==> config.mk <==
export PLATFORM = asap7
export DESIGN_NAME = chunked_adder_sequencer
export DESIGN_NICKNAME = d
export VERILOG_FILES = /design/src/rtl/chunked_adder_sequencer_pkg.sv /design/src/rtl/chunked_adder_sequencer_chunk_adder.sv /design/src/rtl/chunked_adder_sequencer.sv
export SDC_FILE = /design/constraint.sdc
export NUM_CORES = 1
export LEC_CHECK = 0
export ABC_AREA = 1
export BUFFER_PORTS_ARGS = -buffer_cell BUFx4_ASAP7_75t_R
export CAP_MARGIN = 0
export CORE_UTILIZATION = 59
export CORNER = TC
export DETAILED_ROUTE_END_ITERATION = 12
export PLACE_DENSITY_LB_ADDON = 0.15
export SLEW_MARGIN = 20
export SYNTH_ARGS = -nofsm -noshare
export SYNTH_HDL_FRONTEND = slang
export SYNTH_SLANG_ARGS = --single-unit
==> constraint.sdc <==
# times in ps, capacitances in fF
create_clock -name clk -period 600 [get_ports clk]
set_input_delay 60 -clock clk [delete_from_list [all_inputs] [get_ports clk]]
set_output_delay 60 -clock clk [all_outputs]
set_load 3 [all_outputs]
==> src/rtl/chunked_adder_sequencer_pkg.sv <==
// rtl/chunked_adder_sequencer_pkg.sv - shared types and sizing helpers for the chunked adder sequencer
package chunked_adder_sequencer_pkg;

  typedef enum logic [1:0] {
    IDLE = 2'd0,
    ADD  = 2'd1,
    DONE = 2'd2
  } state_t;

  localparam int ID_W = 1;

  // Chunk counter width; a single-chunk adder still needs one counter bit.
  function automatic int count_width(input int k);
    return (k > 1) ? $clog2(k) : 1;
  endfunction

endpackage

==> src/rtl/chunked_adder_sequencer_chunk_adder.sv <==
// rtl/chunked_adder_sequencer_chunk_adder.sv - combinational CHUNK-bit ripple adder slice
module chunk_adder
  import chunked_adder_sequencer_pkg::*;
#(
  parameter int CHUNK = 2
) (
  input  logic [CHUNK-1:0] i_a,
  input  logic [CHUNK-1:0] i_b,
  input  logic             i_cin,
  output logic [CHUNK-1:0] o_sum,
  output logic             o_cout
);

  logic [CHUNK:0] w_c;

  assign w_c[0] = i_cin;

  // Each bit is two half adders; their carries can never both be set, so OR merges them.
  for (genvar i = 0; i < CHUNK; i++) begin : g_bit
    logic w_p;
    logic w_g;
    logic w_h;
    assign w_p        = i_a[i] ^ i_b[i];
    assign w_g        = i_a[i] & i_b[i];
    assign o_sum[i]   = w_p ^ w_c[i];
    assign w_h        = w_p & w_c[i];
    assign w_c[i+1]   = w_g | w_h;
  end

  assign o_cout = w_c[CHUNK];

endmodule

==> src/rtl/chunked_adder_sequencer.sv <==
// rtl/chunked_adder_sequencer.sv - two-requester round-robin WIDTH-bit adder built on one shared CHUNK-bit slice
module chunked_adder_sequencer
  import chunked_adder_sequencer_pkg::*;
#(
  parameter int WIDTH = 8,
  parameter int CHUNK = 2
) (
  input  logic             clk,
  input  logic             rst,
  input  logic             req0_valid,
  output logic             req0_ready,
  input  logic [WIDTH-1:0] req0_a,
  input  logic [WIDTH-1:0] req0_b,
  input  logic             req1_valid,
  output logic             req1_ready,
  input  logic [WIDTH-1:0] req1_a,
  input  logic [WIDTH-1:0] req1_b,
  output logic             resp_valid,
  input  logic             resp_ready,
  output logic [WIDTH:0]   resp_sum,
  output logic             resp_id
);

  localparam int K  = WIDTH / CHUNK;
  localparam int CW = count_width(K);
  localparam logic [CW-1:0] LAST_CNT = CW'(K - 1);

  state_t            r_state;
  logic [WIDTH-1:0]  r_a;
  logic [WIDTH-1:0]  r_b;
  logic [WIDTH-1:0]  r_sum;
  logic              r_carry;
  logic [CW-1:0]     r_count;
  logic [ID_W-1:0]   r_owner;
  logic [ID_W-1:0]   r_last_grant;
  logic              r_resp_valid;
  logic [WIDTH:0]    r_resp_sum;
  logic [ID_W-1:0]   r_resp_id;

  logic [CHUNK-1:0]       w_s;
  logic                   w_cout;
  logic [WIDTH+CHUNK-1:0] w_sum_wide;
  logic [WIDTH-1:0]       w_sum_next;
  logic                   w_grant;
  logic                   w_accept;

  chunk_adder #(
    .CHUNK(CHUNK)
  ) u_chunk_adder (
    .i_a   (r_a[CHUNK-1:0]),
    .i_b   (r_b[CHUNK-1:0]),
    .i_cin (r_carry),
    .o_sum (w_s),
    .o_cout(w_cout)
  );

  // New slice enters at the top; after K steps chunk 0 has drifted down to the LSBs.
  assign w_sum_wide = {w_s, r_sum};
  assign w_sum_next = w_sum_wide[WIDTH+CHUNK-1:CHUNK];

  assign w_grant    = (req0_valid && req1_valid) ? ~r_last_grant[0] : req1_valid;
  assign req0_ready = (r_state == IDLE) && req0_valid && !w_grant;
  assign req1_ready = (r_state == IDLE) && req1_valid && w_grant;
  assign w_accept   = req0_ready || req1_ready;

  assign resp_valid = r_resp_valid;
  assign resp_sum   = r_resp_sum;
  assign resp_id    = r_resp_id[0];

  always_ff @(posedge clk) begin
    if (rst) begin
      r_state      <= IDLE;
      r_a          <= '0;
      r_b          <= '0;
      r_sum        <= '0;
      r_carry      <= 1'b0;
      r_count      <= '0;
      r_owner      <= '0;
      r_last_grant <= '1;
      r_resp_valid <= 1'b0;
      r_resp_sum   <= '0;
      r_resp_id    <= '0;
    end else begin
      case (r_state)
        IDLE: begin
          if (w_accept) begin
            r_a          <= w_grant ? req1_a : req0_a;
            r_b          <= w_grant ? req1_b : req0_b;
            r_carry      <= 1'b0;
            r_count      <= '0;
            r_owner      <= w_grant;
            r_last_grant <= w_grant;
            r_state      <= ADD;
          end
        end
        ADD: begin
          r_carry <= w_cout;
          r_a     <= r_a >> CHUNK;
          r_b     <= r_b >> CHUNK;
          r_sum   <= w_sum_next;
          r_count <= r_count + 1'b1;
          if (r_count == LAST_CNT) begin
            r_state      <= DONE;
            r_resp_sum   <= {w_cout, w_sum_next};
            r_resp_valid <= 1'b1;
            r_resp_id    <= r_owner;
          end
        end
        DONE: begin
          if (resp_ready) begin
            r_resp_valid <= 1'b0;
            r_state      <= IDLE;
          end
        end
        default: r_state <= IDLE;
      endcase
    end
  end

endmodule

* After elaboration in Yosys (flattened, before gate mapping)
Index checks and enable logic that the tools add are counted.
** Word-level totals
- Register bits :: 42
** Cells by class
- Eq/ne operators :: 6
- Add/sub/neg operators :: 1
- Muxes and demuxes :: 18
- Reductions and logical operators :: 15
- Bitwise gates (word level) :: 11
** Operators with widths (count)
- 2-to-1 mux 8 bit :: 4
- one-hot mux 8 bit (2 select lines) :: 2
- 2-to-1 mux 2 bit :: 4
- inequality test 2 bit, second input constant :: 3
- one-hot mux 2 bit (3 select lines) :: 1
- AND reduction 2 bit :: 3
- AND reduction 3 bit :: 2
- logical AND 1 bit :: 5
- AND 1 bit :: 4
- equality test 2 bit, second input constant :: 2
- 2-to-1 mux 1 bit :: 4
- one-hot mux 1 bit (2 select lines) :: 2
- one-hot mux 2 bit (2 select lines) :: 1
- nonzero test 2 bit :: 2
- bitwise XOR 1 bit :: 4
- adder 2 x 1 -> 2 bit, second input constant :: 1
- equality test 2 x 1 -> 1 bit, second input constant :: 1
- logical NOT 2 bit :: 1
- bitwise OR 1 bit :: 2
- logical NOT 1 bit :: 1
- logical OR 1 bit :: 1
- NOT 1 bit :: 1

* Logic depth before layout (Yosys ltp)
Gate-level depths: netlist (run 1).
- Word-level depth :: 7
- Gate-level depth with buffers :: 8

* By module
A second synthesis (run 1) with hierarchy kept.
** Unflattened totals
- Cell total of the unflattened synthesis :: 273
- Area, all modules :: 33.928 µm²
** Modules (own cells, without submodules)
- chunked_adder_sequencer :: cells each 267, instances 1, area an instance 33.228 µm²
- chunk_adder :: cells each 6, instances 1, area an instance 0.700 µm²

* Worst setup path after synthesis (run 1)
Ideal clock, no wire load.
- Kind :: input-to-output
- From :: in req0_valid
- To :: out req0_ready
- Arrival :: 177.1 ps
- Stages on the path :: 4
- Path slack :: 362.9 ps
- Path through :: BUFx6f -> AOI21x1 -> BUFx2 -> NOR2x1
** On the way
- Word-level cells in the longest chain between the ends :: 4
- Elaborated cells on any way between the ends :: 5
- Classes of those cells :: 1 x mux; 4 x reduce/logical
** Ends and longest elaborated chain
- start: declaration :: RTL line chunked_adder_sequencer.sv:10 : input logic req0_valid,
- logical AND 1 bit :: RTL line chunked_adder_sequencer.sv:61 : assign w_grant = (req0_valid && req1_valid) ? ~r_last_grant[0] : req1_valid;
- 2-to-1 mux 1 bit :: RTL line chunked_adder_sequencer.sv:61
- logical NOT 1 bit :: RTL line chunked_adder_sequencer.sv:62 : assign req0_ready = (r_state == IDLE) && req0_valid && !w_grant;
- logical AND 1 bit * :: RTL line chunked_adder_sequencer.sv:62
- end: declaration :: RTL line chunked_adder_sequencer.sv:11 : output logic req0_ready,
Mark *: on every way between the ends. The rest lies on a longest branch, timed or not.

* Final worst setup path (run 1)
- From :: reg r_state[1]
- To :: reg r_resp_sum[5] (netlist: resp_sum[5])
** On the way
- Word-level cells in the longest chain between the ends :: 2
** Ends and longest elaborated chain
- start: declaration :: RTL line chunked_adder_sequencer.sv:28 : state_t r_state;
- start signal: assignment :: RTL line chunked_adder_sequencer.sv:72 : r_state <= IDLE;
- start signal: assignment :: RTL line chunked_adder_sequencer.sv:93 : r_state <= ADD;
- start signal: assignment :: RTL line chunked_adder_sequencer.sv:103 : r_state <= DONE;
- equality test 2 x 1 -> 1 bit :: RTL line chunked_adder_sequencer.sv:84 : case (r_state)
- AND reduction 2 bit (no source line)
- end signal: assignment :: RTL line chunked_adder_sequencer.sv:104 : r_resp_sum <= {w_cout, w_sum_next};
- end: declaration :: RTL line chunked_adder_sequencer.sv:37 : logic [WIDTH:0] r_resp_sum;
No other way between the ends.
A chain may end at the register's enable or synchronous reset.

==> summary.txt, run 1 <==
Yosys
  • Synth top area cells: DFFHQNx1, AOI21x1, OAI21x1
  • Distinct cells, synth: 23
  • Yosys reg bits: 40
  • Mapped Nets: 305
  • Largest family of logic cells by synthesized area: compound AO/OA/AOI/OAI gates
  • Xor and xnor fraction of the mapped netlist area: 0%
  • Syn Inst Count: 266
  • Adder-Cell Fraction of Synth Area: 1.212%
  • Seq/Total Area, Yosys: 34.63%
  • Syn_area_per_cell: 0.1266 um^2
  • Area leader, netlist: DFFHQNx1
  • Simple-Gate Fraction of Synth Area: 21.52%
  • Post-synth top area share: 34.63%
  • Complex-gate fraction of the synthesized area: 32.16%
  • Cell area after synthesis: between 30 and 40 um^2
  • Warnings, synthesis: 1

CTS
  • CTS Buffer Depth: 2
  • Worst-path clk slew: 38 ps
  • CTS buffer count: 5
  • Gates resized, CTS repair: 0
  • H-tree depth: 2
  • Root buf cell: BUFx2
  • Hold_buf cts: 0
  • Setup bufs post-CTS: 0
  • CTS tree: done
  • Clk Latency, worst-skew pair: 55 ps
  • CTS Sinks: 40

Status
  • Status: complete, no violations

Die
  • Die extent in y: 9.555 um
  • Rows: 27
  • Chip Width: 9.555 um
  • Initial core utilization: 61.55%
  • Die area: around 91 um^2
  • Io pins: 50
  • Core ar.: 54.72 um^2

Drt
  • Drt total wl: 516 um
  • Drt first-iter violations: 51
  • DRC viols: 0
  • Vias: 2211
  • WL M4: 47 um
  • M3 Routed Length: 254 um
  • M2 Routed Length: a little under 200 um
  • Drt via density: 6.125
  • ANT nets after route: 0
  • Pre-Repair DR Iteration Count: 3
  • Per-cell routed wire length: between 1 and 1.5 um

Timing
  • Fin crit share: between 50% and 60%
  • Clk_skew: 5.297 ps
  • Max-slew violation count: 0
  • Slew @ Worst Pin: about 190 ps
  • Fin crit period: 333.6 ps
  • Setup-failing EPs final: 0
  • Slew HR: 41.07%
  • WHS: 38.40 ps
  • Setup TNS after final layout: 0 ps
  • Max Fclk: approximately 3000 MHz
  • RSZ-0062 raised after global routing: no
  • Final Hold Viols: 0

Setup path
  • CP required: 641 ps
  • Worst Path Max Fanout: 24
  • Critical Path Start Type: flop
  • Worst r2r src: r_state[1]
  • Slowest CP cell: AND3x1
  • Worst path cell trace: INVx2 -> NOR2x2 -> AND3x1 -> NOR2x1 -> AOI211x1
  • Critical Path AT: 375 ps
  • Crit-path leading delay family: simple AND/OR/NAND/NOR gates
  • R2r worst-path depth: 5
  • CP Class: flop to flop
  • CP endpoint kind: flop
  • Slowest stage delay, CP: 118 ps
  • R2r setup slk: around 270 ps
  • FF-to-FF End: resp_sum[5]
  • WP buf/inv: 1

Global routing
  • GRT overflow: 0
  • Largest net degree at the start of global routing: 27
  • Global-route wire length before repair: 910 um
  • Gr usage total: a little under 8%
  • Vias in the first global route: 2161

Power
  • Power per cell area: ~5000 nW/um^2
  • P_leak: ~33 nW
  • Pint: 0.0001405 W
  • Sw Share: 31.01%
  • Peak VDD IR: approximately 1300 uV
  • Net Sw Power: 0.00006318 W
  • Clk pwr share: 29.5%
  • Sequential Power Share: 44.6%
  • Combinational Power Share: between 20% and 30%

Worst hold path
  • Hold Crit Endpoint: resp_valid
  • Type of the tightest min-delay check: input port to flop
  • Hold_sp: resp_ready
  • Worst Hold Path Cells: 3

Layout
  • Fin nets: 345
  • Layout area overhead: 18.05%
  • Area of the multi-input gates: 18.49 um^2
  • Filler cells: 297
  • # diodes: 0
  • Register area: 11.66 um^2
  • Share of layout cells above drive strength 1: a little over 30%

Place
  • HPWL after DPL: 386.4 um
  • PortBufs: 49
  • GPL Wtd Cong: around 0.5

Run
  • Max Cap Viol: 0
[cell families (layout without fill, tap and decap cells)]
group | count (synthesis) | in the layout
buffers and inverters | 58 | 99
AND/OR/NAND/NOR | 72 | 72
adder cells (fa/ha/maj) | 2 | 2
flip-flops | 40 | 40
AO/OA/AOI/OAI | 94 | 94
[per-stage QoR]
| step | total power [W] | cell area, um^2 | utilization, % | instances | setup WS (ps) |
|---|---|---|---|---|---|
| 2_1_floorplan | 0.0001387 | 33.68 | - | 266 | 362.9 |
| 3_3_place_gp | 0.0001468 | 38.68 | 70.69 | 353 | 261.4 |
| 3_5_place_dp | 0.0001473 | 38.68 | 70.69 | 353 | 257.5 |
| 4_1_cts | 0.0002045 | 39.76 | 72.66 | 361 | 262.8 |
| 5_1_grt | 0.0002091 | 39.76 | 72.66 | 361 | 248.9 |
| 6_report | 0.0002037 | 39.76 | 72.66 | 361 | 266.4 |
[placed cells by master, fill, tap and decap left out]
cell      synthesis  routed
AND2x2            6       6
AND2x4            1       1
AND3x1            1       1
AO21x1           10      10
AO221x1           1       1
AO31x2            1       1
AOI211x1          3       3
AOI21x1          40      40
BUFx10            0       1
BUFx2             8       5
BUFx24            0       1
BUFx3             4       1
BUFx4             0      49
DFFHQNx1         40      40
FAx1              2       2
INVx1            37      37
INVx2             3       3
INVx3             1       2
NAND2x1          26      26
NOR2x1           22      22
NOR2x2           14      14
NOR3x1            1       1
OA21x2           11      11
OAI21x1          28      28
OR3x1             1       1
[Yosys cell counts]
master	count
AO21x1	10
BUFx2	8
NOR2x1	22
OAI21x1	28
AND2x4	1
AO221x1	1
OR3x1	1
BUFx3	4
INVx3	1
OA21x2	11
BUFx6f	5
DFFHQNx1	40
AND3x1	1
NOR3x1	1
NOR2x2	14
INVx2	3
AND2x2	6
FAx1	2
NAND2x1	26
INVx1	37
AOI21x1	40
AOI211x1	3
AO31x2	1
[final cells by class]
class                           count  share of cell area, %
Clock buffer                        7                  2.530
Clock inverter                      1                 0.1834
Inverter                           41                  4.694
Multi-Input combinational cell    168                  46.50
Sequential cell                    40                  29.34
Tap cell                           54                  3.960
Timing Repair Buffer               50                  12.80
[flip-flops by register name, indices dropped and copies added (netlist names)]
register / cells
resp_sum: 9
r_a: 8
r_b: 8
r_sum: 6
r_count: 2
r_state: 2
r_carry: 1
r_last_grant: 1
r_owner: 1
resp_id: 1
resp_valid: 1
[tightest hold or removal path, stage by stage]
cell	delay (ps)
BUFx4	20
AOI21x1	9
OA21x2	23
[per-layer routing]
| layer | vias to the layer above | GRT usage, % | share of wire [%] |
|---|---|---|---|
| M7 | - | 0 | 0 |
| M6 | 0 | 0 | 0 |
| M5 | 0 | 2.255 | 3.1 |
| M4 | 35 | 3.491 | 9.1 |
| M3 | 91 | 15.70 | 49 |
| M2 | 1167 | 16.58 | 38 |
| M1 | 918 | - | - |
[power groups by stage]
| stage | clock network [W] | registers (W) | logic [W] |
|---|---|---|---|
| 3_5_place_dp | 0 | 0.0000944 | 0.0000529 |
| 5_1_grt | 0.0000624 | 0.0000912 | 0.0000555 |
| 4_1_cts | 0.0000606 | 0.0000909 | 0.0000530 |
| 3_3_place_gp | 0 | 0.0000944 | 0.0000524 |
| 2_1_floorplan | 0 | 0.0000940 | 0.0000447 |
| 6_report | 0.0000602 | 0.0000908 | 0.0000527 |
[worst max-delay path by stage]
stage | from | endpoint | slack, ps | cells after the start
after floorplan | req0_valid | req0_ready | 363 | 4
after global placement | req0_valid | r_a[4] | 261 | 6
after detailed placement | req0_valid | r_a[0] | 257 | 6
after CTS | r_state[1] | resp_sum[5] | 263 | 5
after global routing | r_state[1] | resp_sum[5] | 249 | 5
final | r_state[1] | resp_sum[5] | 266 | 5
(Power assumes the default switching activity.)
==> inputs of run 2 (changes only) <==
Settings changed: ABC_AREA 1 to 0, CORE_UTILIZATION 59 to 55.
Clock period 600 ps to 320 ps, I/O delays scaled along.
==> summary.txt, run 2 <==
Power
  • Peak VDD IR: 2231 uV (was 1342 uV)
  • Clk pwr share: 25.6% (was 29.5%)
  • Power, Total: 0.0003057 W (was 0.0002037 W)
  • Power per cell area: 8643 nW/um^2 (was 5124 nW/um^2)
  • Combinational Power Share: 20.8% (was 25.9%)
  • Pint: 0.0002253 W (was 0.0001405 W)
  • Net Sw Power: 0.00008038 W (was 0.00006318 W)
  • Sequential Power Share: 53.6% (was 44.6%)
  • Sw Share: 26.29% (was 31.01%)
  • P_leak: 32.05 nW (was 33.29 nW)

CTS
  • CTS Sinks: 40 (unchanged)
  • CTS tree: done (unchanged)
  • Gates resized, CTS repair: 0 (unchanged)
  • Clk Latency, worst-skew pair: 53 ps (was 55 ps)
  • CTS Buffer Depth: 2 (unchanged)
  • Setup bufs post-CTS: 0 (unchanged)
  • Hold_buf cts: 1 (was 0)
  • Worst-path clk slew: 35 ps (was 38 ps)
  • CTS buffer count: 5 (unchanged)
  • Root buf cell: BUFx2 (unchanged)
  • H-tree depth: 2 (unchanged)

Setup path
  • Critical Path Start Type: flop (unchanged)
  • Critical Path AT: 249 ps (was 375 ps)
  • CP endpoint kind: primary output (was flop)
  • R2r setup slk: 44 ps (was 266 ps)
  • CP Class: flop to primary output (was flop to flop)
  • Worst Path Max Fanout: 18 (was 24)
  • CP required: 288 ps (was 641 ps)

Yosys
  • Syn Inst Count: 232 (was 266)
  • Cell area after synthesis: 29.42 um^2 (was 33.68 um^2)
  • Post-synth ARST share: 0% (unchanged)
  • Complex-gate fraction of the synthesized area: 35.03% (was 32.16%)
  • Seq/Total Area, Yosys: 39.64% (was 34.63%)
  • Adder-Cell Fraction of Synth Area: 1.388% (was 1.212%)
  • Xor and xnor fraction of the mapped netlist area: 0% (unchanged)
  • Syn_area_per_cell: 0.1268 um^2 (was 0.1266 um^2)
  • Post-synth top cells: INVx1, DFFHQNx1, OA211x2, AO21x1, NAND2x1 (was AOI21x1, DFFHQNx1, INVx1, OAI21x1, NAND2x1)
  • Area leader, netlist: DFFHQNx1 (unchanged)
  • Post-synth top area share: 39.64% (was 34.63%)
  • Primary FF master, synth: DFFHQNx1 (unchanged)
  • Distinct cells, synth: 28 (was 23)
  • Warnings, synthesis: 1 (unchanged)
  • Simple-Gate Fraction of Synth Area: 11.30% (was 21.52%)
  • Mapped Nets: 271 (was 305)
  • Yosys reg bits: 40 (unchanged)
  • Synth top area cells: DFFHQNx1, OA211x2, INVx1 (was DFFHQNx1, AOI21x1, OAI21x1)
  • Most frequent cell after synthesis: INVx1
  • Largest family of logic cells by synthesized area: compound AO/OA/AOI/OAI gates (unchanged)

Drt
  • ANT nets after route: 0 (unchanged)
  • Vias: 2206 (was 2211)
  • WL M4: 49 um (was 47 um)
  • Drt via density: 6.767 (was 6.125)
  • Pre-Repair DR Iteration Count: 4 (was 3)
  • M2 Routed Length: 232 um (was 198 um)
  • Per-cell routed wire length: 1.699 um (was 1.429 um)
  • DRC viols: 0 (unchanged)
  • Drt first-iter violations: 71 (was 51)
  • M3 Routed Length: 240 um (was 254 um)
  • Drt total wl: 554 um (was 516 um)

Layout
  • # diodes: 0 (unchanged)
  • Most frequent cells in the layout: BUFx4, INVx1, DFFHQNx1 (was BUFx4, AOI21x1, DFFHQNx1)
  • Filler cells: 287 (was 297)
  • Fin nets: 313 (was 345)
  • Share of layout cells above drive strength 1: 40.51% (was 30.94%)
  • Layout area overhead: 20.22% (was 18.05%)
  • Leading cell type in the layout, fill and taps excluded: BUFx4 (unchanged)
  • Max reg flops: 9 (unchanged)

Global routing
  • Global-route wire length before repair: 904 um (was 910 um)
  • Largest net degree at the start of global routing: 30 (was 27)
  • Gr usage total: 7.981% (was 7.814%)
  • GRT overflow: 0 (unchanged)
  • Vias in the first global route: 2052 (was 2161)

Timing
  • Setup TNS after final layout: 0 ps (unchanged)
  • Max Fclk: 3554 MHz
  • Slew HR: 61.92% (was 41.07%)
  • Fin crit period: between 200 and 300 ps
  • Clk_skew: 4.480 ps (was 5.297 ps)
  • Fin crit share: 87.93%
  • RSZ-0062 raised after global routing: no (unchanged)
  • Max-slew violation count: 0 (unchanged)
  • Setup-failing EPs final: 0 (unchanged)
  • Slew @ Worst Pin: 121.9 ps (was 188.6 ps)
  • Final Hold Viols: 0 (unchanged)

Die
  • Die extent in y: 9.314 um (was 9.555 um)
  • Core ar.: 50.80 um^2 (was 54.72 um^2)
  • Chip Width: 9.314 um (was 9.555 um)
  • Rows: 26 (was 27)
  • Io pins: 50 (unchanged)
  • Die area: 86.75 um^2 (was 91.30 um^2)
  • Initial core utilization: 57.92% (was 61.55%)

Status
  • Status: complete, no violations (unchanged)

Place
  • HPWL after DPL: 397 um (was 386.4 um)
  • GPL Wtd Cong: 0.5133 (was 0.4991)
  • PortBufs: 49 (unchanged)

Worst hold path
  • Type of the tightest min-delay check: input port to flop (unchanged)

Run
  • Max Cap Viol: 0 (unchanged)
run 2: layer usage:
metal / global-route usage [%] / vias to the layer above / part of all wire, %
M1: - / 897 / -
M2: 18.55 / 1164 / 42
M3: 13.90 / 113 / 43
M4: 3.797 / 32 / 8.8
M5: 3.182 / 0 / 5.8
M6: 0 / 0 / 0
M7: 0 / - / 0
run 2: critical path, stage by stage, from the launching register on:
cell      delay [ps]
DFFHQNx1          62
OAI21x1           64
NOR2x1            33
BUFx4             37
run 2: final cells by class:
type	count	area [um^2]	share of cell area (%)
clock buffers	7	0.6415	1.814
inverters	45	1.997	5.647
multi-input cells	127	14.04	39.69
flip-flops and latches	40	11.66	32.98
well taps	52	1.516	4.287
repair buffers	55	5.511	15.58
run 2: kinds of logic (layout without fill, tap and decap cells):
group                      after synthesis  in the layout
AOI/OAI and AO/OA                       89             89
buffers and inverters                   65            107
DFF                                     40             40
and+or+nand+nor                         36             36
adders and majority gates                2              2
run 2: path summary, 6_finish.rpt:
path / startpoint / to / depth (start not counted)
worst max register to register: r_state[0] / resp_sum[4] / 4
worst min register to register: r_count[0] / r_count[0] / 1
worst min-delay path: resp_ready / r_state[1] / 3
worst max-delay path: r_last_grant / req1_ready / 3
run 2: stage by stage:
stage | hold WS (ps) | std cells | setup slack [ps] | util (%) | cell area (um^2)
final | 7.064 | 326 | 38.62 | 69.63 | 35.37
after global routing | 4.203 | 326 | 30.16 | 69.63 | 35.37
after CTS | 5.823 | 326 | 40.32 | 69.63 | 35.37
after detailed placement | 59.46 | 318 | 51.61 | 68.23 | 34.66
after global placement | 59.47 | 318 | 57.35 | 68.23 | 34.66
after floorplan | 44.82 | 232 | 101.0 | - | 29.42
run 2: power groups by stage:
stage               Combinational (W)  Sequential [W]  Clock [W]
floorplan                   0.0000486        0.000170          0
global placement            0.0000631        0.000170          0
detailed placement          0.0000632        0.000170          0
CTS                         0.0000636        0.000164  0.0000780
global route                0.0000668        0.000164  0.0000820
finish                      0.0000637        0.000164  0.0000781
==> inputs of run 3 (changes only) <==
Settings changed: ABC_AREA 0 to 1, CORE_UTILIZATION 55 to 56.
==> summary.txt, run 3 (same netlist as run 1, synthesis figures left out) <==
Layout
  • Most frequent cells in the layout: BUFx4, AOI21x1, DFFHQNx1 (was BUFx4, INVx1, DFFHQNx1)
  • Max reg flops: 9 (unchanged)
  • Fin nets: 351 (was 313)
  • Filler cells: 313 (was 287)
  • # diodes: 0 (unchanged)
  • Register area: 11.66 um^2 (unchanged)
  • Post-route cell area: 39.98 um^2 (was 35.37 um^2)
  • Layout area overhead: 18.70% (was 20.22%)
  • Leading cell type in the layout, fill and taps excluded: BUFx4 (unchanged)
  • Share of layout cells above drive strength 1: 32.27% (was 40.51%)
  • Area of the multi-input gates: 18.49 um^2 (was 14.04 um^2)
  • Fin cells: 369 (was 326)
  • Post-layout util: 68.48% (was 69.63%)

Setup path
  • Worst r2r src: r_state[1] (was r_state[0])
  • CP required: 288 ps (about the same)
  • R2r setup slk: 58 ps (was 44 ps)
  • Critical Path Start Type: flop (unchanged)
  • R2r worst-path depth: 7 (was 4)
  • CP Class: flop to primary output (unchanged)
  • Worst Path Max Fanout: 5 (was 18)
  • CP endpoint kind: primary output (unchanged)
  • Critical path endpoint: req0_ready (was req1_ready)
  • Critical Path Source: r_state[0] (was r_last_grant)
  • Critical Path AT: 264 ps (was 249 ps)
  • FF-to-FF End: r_a[0] (was resp_sum[4])

Power
  • Combinational Power Share: 28.4% (was 20.8%)
  • Clk pwr share: 23.3% (was 25.6%)
  • Peak VDD IR: 2642 uV (was 2231 uV)
  • Sw Share: 32.89% (was 26.29%)
  • Pint: 0.0002368 W (was 0.0002253 W)
  • Power per cell area: 8827 nW/um^2 (was 8643 nW/um^2)
  • P_leak: 33.40 nW (was 32.05 nW)
  • Net Sw Power: 0.0001160 W (was 0.00008038 W)
  • Sequential Power Share: 48.3% (was 53.6%)

Drt
  • Drt first-iter violations: 46 (was 71)
  • Drt via density: 6.022 (was 6.767)
  • DRC viols: 0 (unchanged)
  • WL M4: 32 um (was 49 um)
  • M2 Routed Length: 208 um (was 232 um)
  • Drt total wl: 523 um (was 554 um)
  • M3 Routed Length: 251 um (was 240 um)
  • Vias: 2222 (was 2206)
  • Pre-Repair DR Iteration Count: 2 (was 4)
  • Per-cell routed wire length: 1.417 um (was 1.699 um)
  • ANT nets after route: 0 (unchanged)

Timing
  • Final Hold Viols: 0 (unchanged)
  • Max-slew violation count: 0 (unchanged)
  • Slew @ Worst Pin: 169.2 ps (was 121.9 ps)
  • Fin crit period: 295.6 ps (was 281.4 ps)
  • Clk_skew: 5.387 ps (was 4.480 ps)
  • Max Fclk: 3383 MHz (was 3554 MHz)
  • Slew HR: 47.14% (was 61.92%)
  • Setup-failing EPs final: 0 (unchanged)
  • Setup TNS after final layout: 0 ps (unchanged)
  • Setup ws final: 24.38 ps (was 38.62 ps)
  • RSZ-0062 raised after global routing: no (unchanged)
  • Fin crit share: 92.38% (was 87.93%)

Place
  • HPWL after DPL: 402.6 um (was 397 um)
  • GPL Wtd Cong: 0.5024 (was 0.5133)
  • PortBufs: 49 (unchanged)
  • Pre-CTS setup slack: 64.46 ps (was 51.61 ps)
  • Placed cells: 361 (was 318)
  • Cell Area, Placed: 39.26 um^2 (was 34.66 um^2)

Die
  • Chip Width: 9.755 um (was 9.314 um)
  • Rows: 28 (was 26)
  • Core ar.: 58.38 um^2 (was 50.80 um^2)
  • Initial core utilization: 57.69% (was 57.92%)
  • Die area: 95.16 um^2 (was 86.75 um^2)
  • Die extent in y: 9.755 um (was 9.314 um)
  • Io pins: 50 (unchanged)

CTS
  • CTS Sinks: 40 (unchanged)
  • CTS Buffer Depth: 2 (unchanged)
  • Hold_buf cts: 0 (was 1)
  • Gates resized, CTS repair: 0 (unchanged)
  • Setup bufs post-CTS: 0 (unchanged)
  • CTS tree: done (unchanged)
  • CTS buffer count: 5 (unchanged)
  • Clk Latency, worst-skew pair: 54 ps (was 53 ps)
  • H-tree depth: 2 (unchanged)
  • Worst-path clk slew: 37 ps (was 35 ps)
  • Root buf cell: BUFx2 (unchanged)

Status
  • Status: complete, no violations (unchanged)

Global routing
  • Global-route wire length before repair: 938 um (was 904 um)
  • GRT overflow: 0 (unchanged)
  • Gr usage total: 7.434% (was 7.981%)
  • Largest net degree at the start of global routing: 26 (was 30)
  • Vias in the first global route: 2227 (was 2052)

Run
  • Max Cap Viol: 0 (unchanged)

Worst hold path
  • Type of the tightest min-delay check: input port to flop (unchanged)
## run 3: cell types whose count changed in the layout (fill, tap and decap cells not counted), sizes merged, moves of 3 or more
cell / delta
AO221: -11
NAND2: +10
NOR2: +32
AND2: +3
OA211: -32
INV: -3
OA21: +8
AO32: -12
OAI21: +26
AO21: -10
OR3: -3
AO22: -4
AOI21: +38
## run 3: metal layers
metal / GRT usage [%] / up-vias / share of wire [%]
M5: 3.298 / 0 / 5.9
M3: 14.63 / 92 / 48
M2: 15.49 / 1168 / 40
M7: 0 / - / 0
M4: 2.826 / 32 / 6.1
M6: 0 / 0 / 0
M1: - / 930 / -
## run 3: through the flow
step                      power (W)  hold WS (ps)
after floorplan           0.0002600         49.97
after global placement    0.0002770         56.22
after detailed placement  0.0002782         56.86
after CTS                 0.0003548         7.743
after global routing      0.0003639         5.982
final                     0.0003529         9.072
## run 3: final cells by class
class | instances | area share [%]
Timing Repair Buffer | 56 | 14.04
Inverter | 41 | 4.668
Clock inverter | 1 | 0.1823
Clock buffer | 7 | 1.605
Sequential cell | 40 | 29.18
Tap cell | 56 | 4.085
Multi-Input combinational cell | 168 | 46.24
## run 3: power groups by stage
stage               combinational, W   clock, W  sequential (W)
CTS                         0.000101  0.0000831        0.000171
global route                0.000106  0.0000868        0.000171
detailed placement          0.000101          0        0.000177
global placement           0.0000999          0        0.000177
floorplan                  0.0000837          0        0.000176
finish                      0.000100  0.0000821        0.000170
## run 3: worst min-delay path by stage
stage / startpoint / endpoint / cells past startpoint
5_1_grt: resp_ready / resp_valid / 3
3_5_place_dp: r_sum[3] / r_sum[3] / 1
4_1_cts: resp_ready / resp_valid / 3
6_report: resp_ready / resp_valid / 3
2_1_floorplan: resp_ready / resp_valid / 2
3_3_place_gp: r_sum[2] / r_sum[2] / 1
## run 3: critical path, stage by stage, from the launching register on
cell and delay, ps:
DFFHQNx1 79, NAND2x1 41, INVx1 26, NAND2x1 21
NOR2x1 12, BUFx4 30
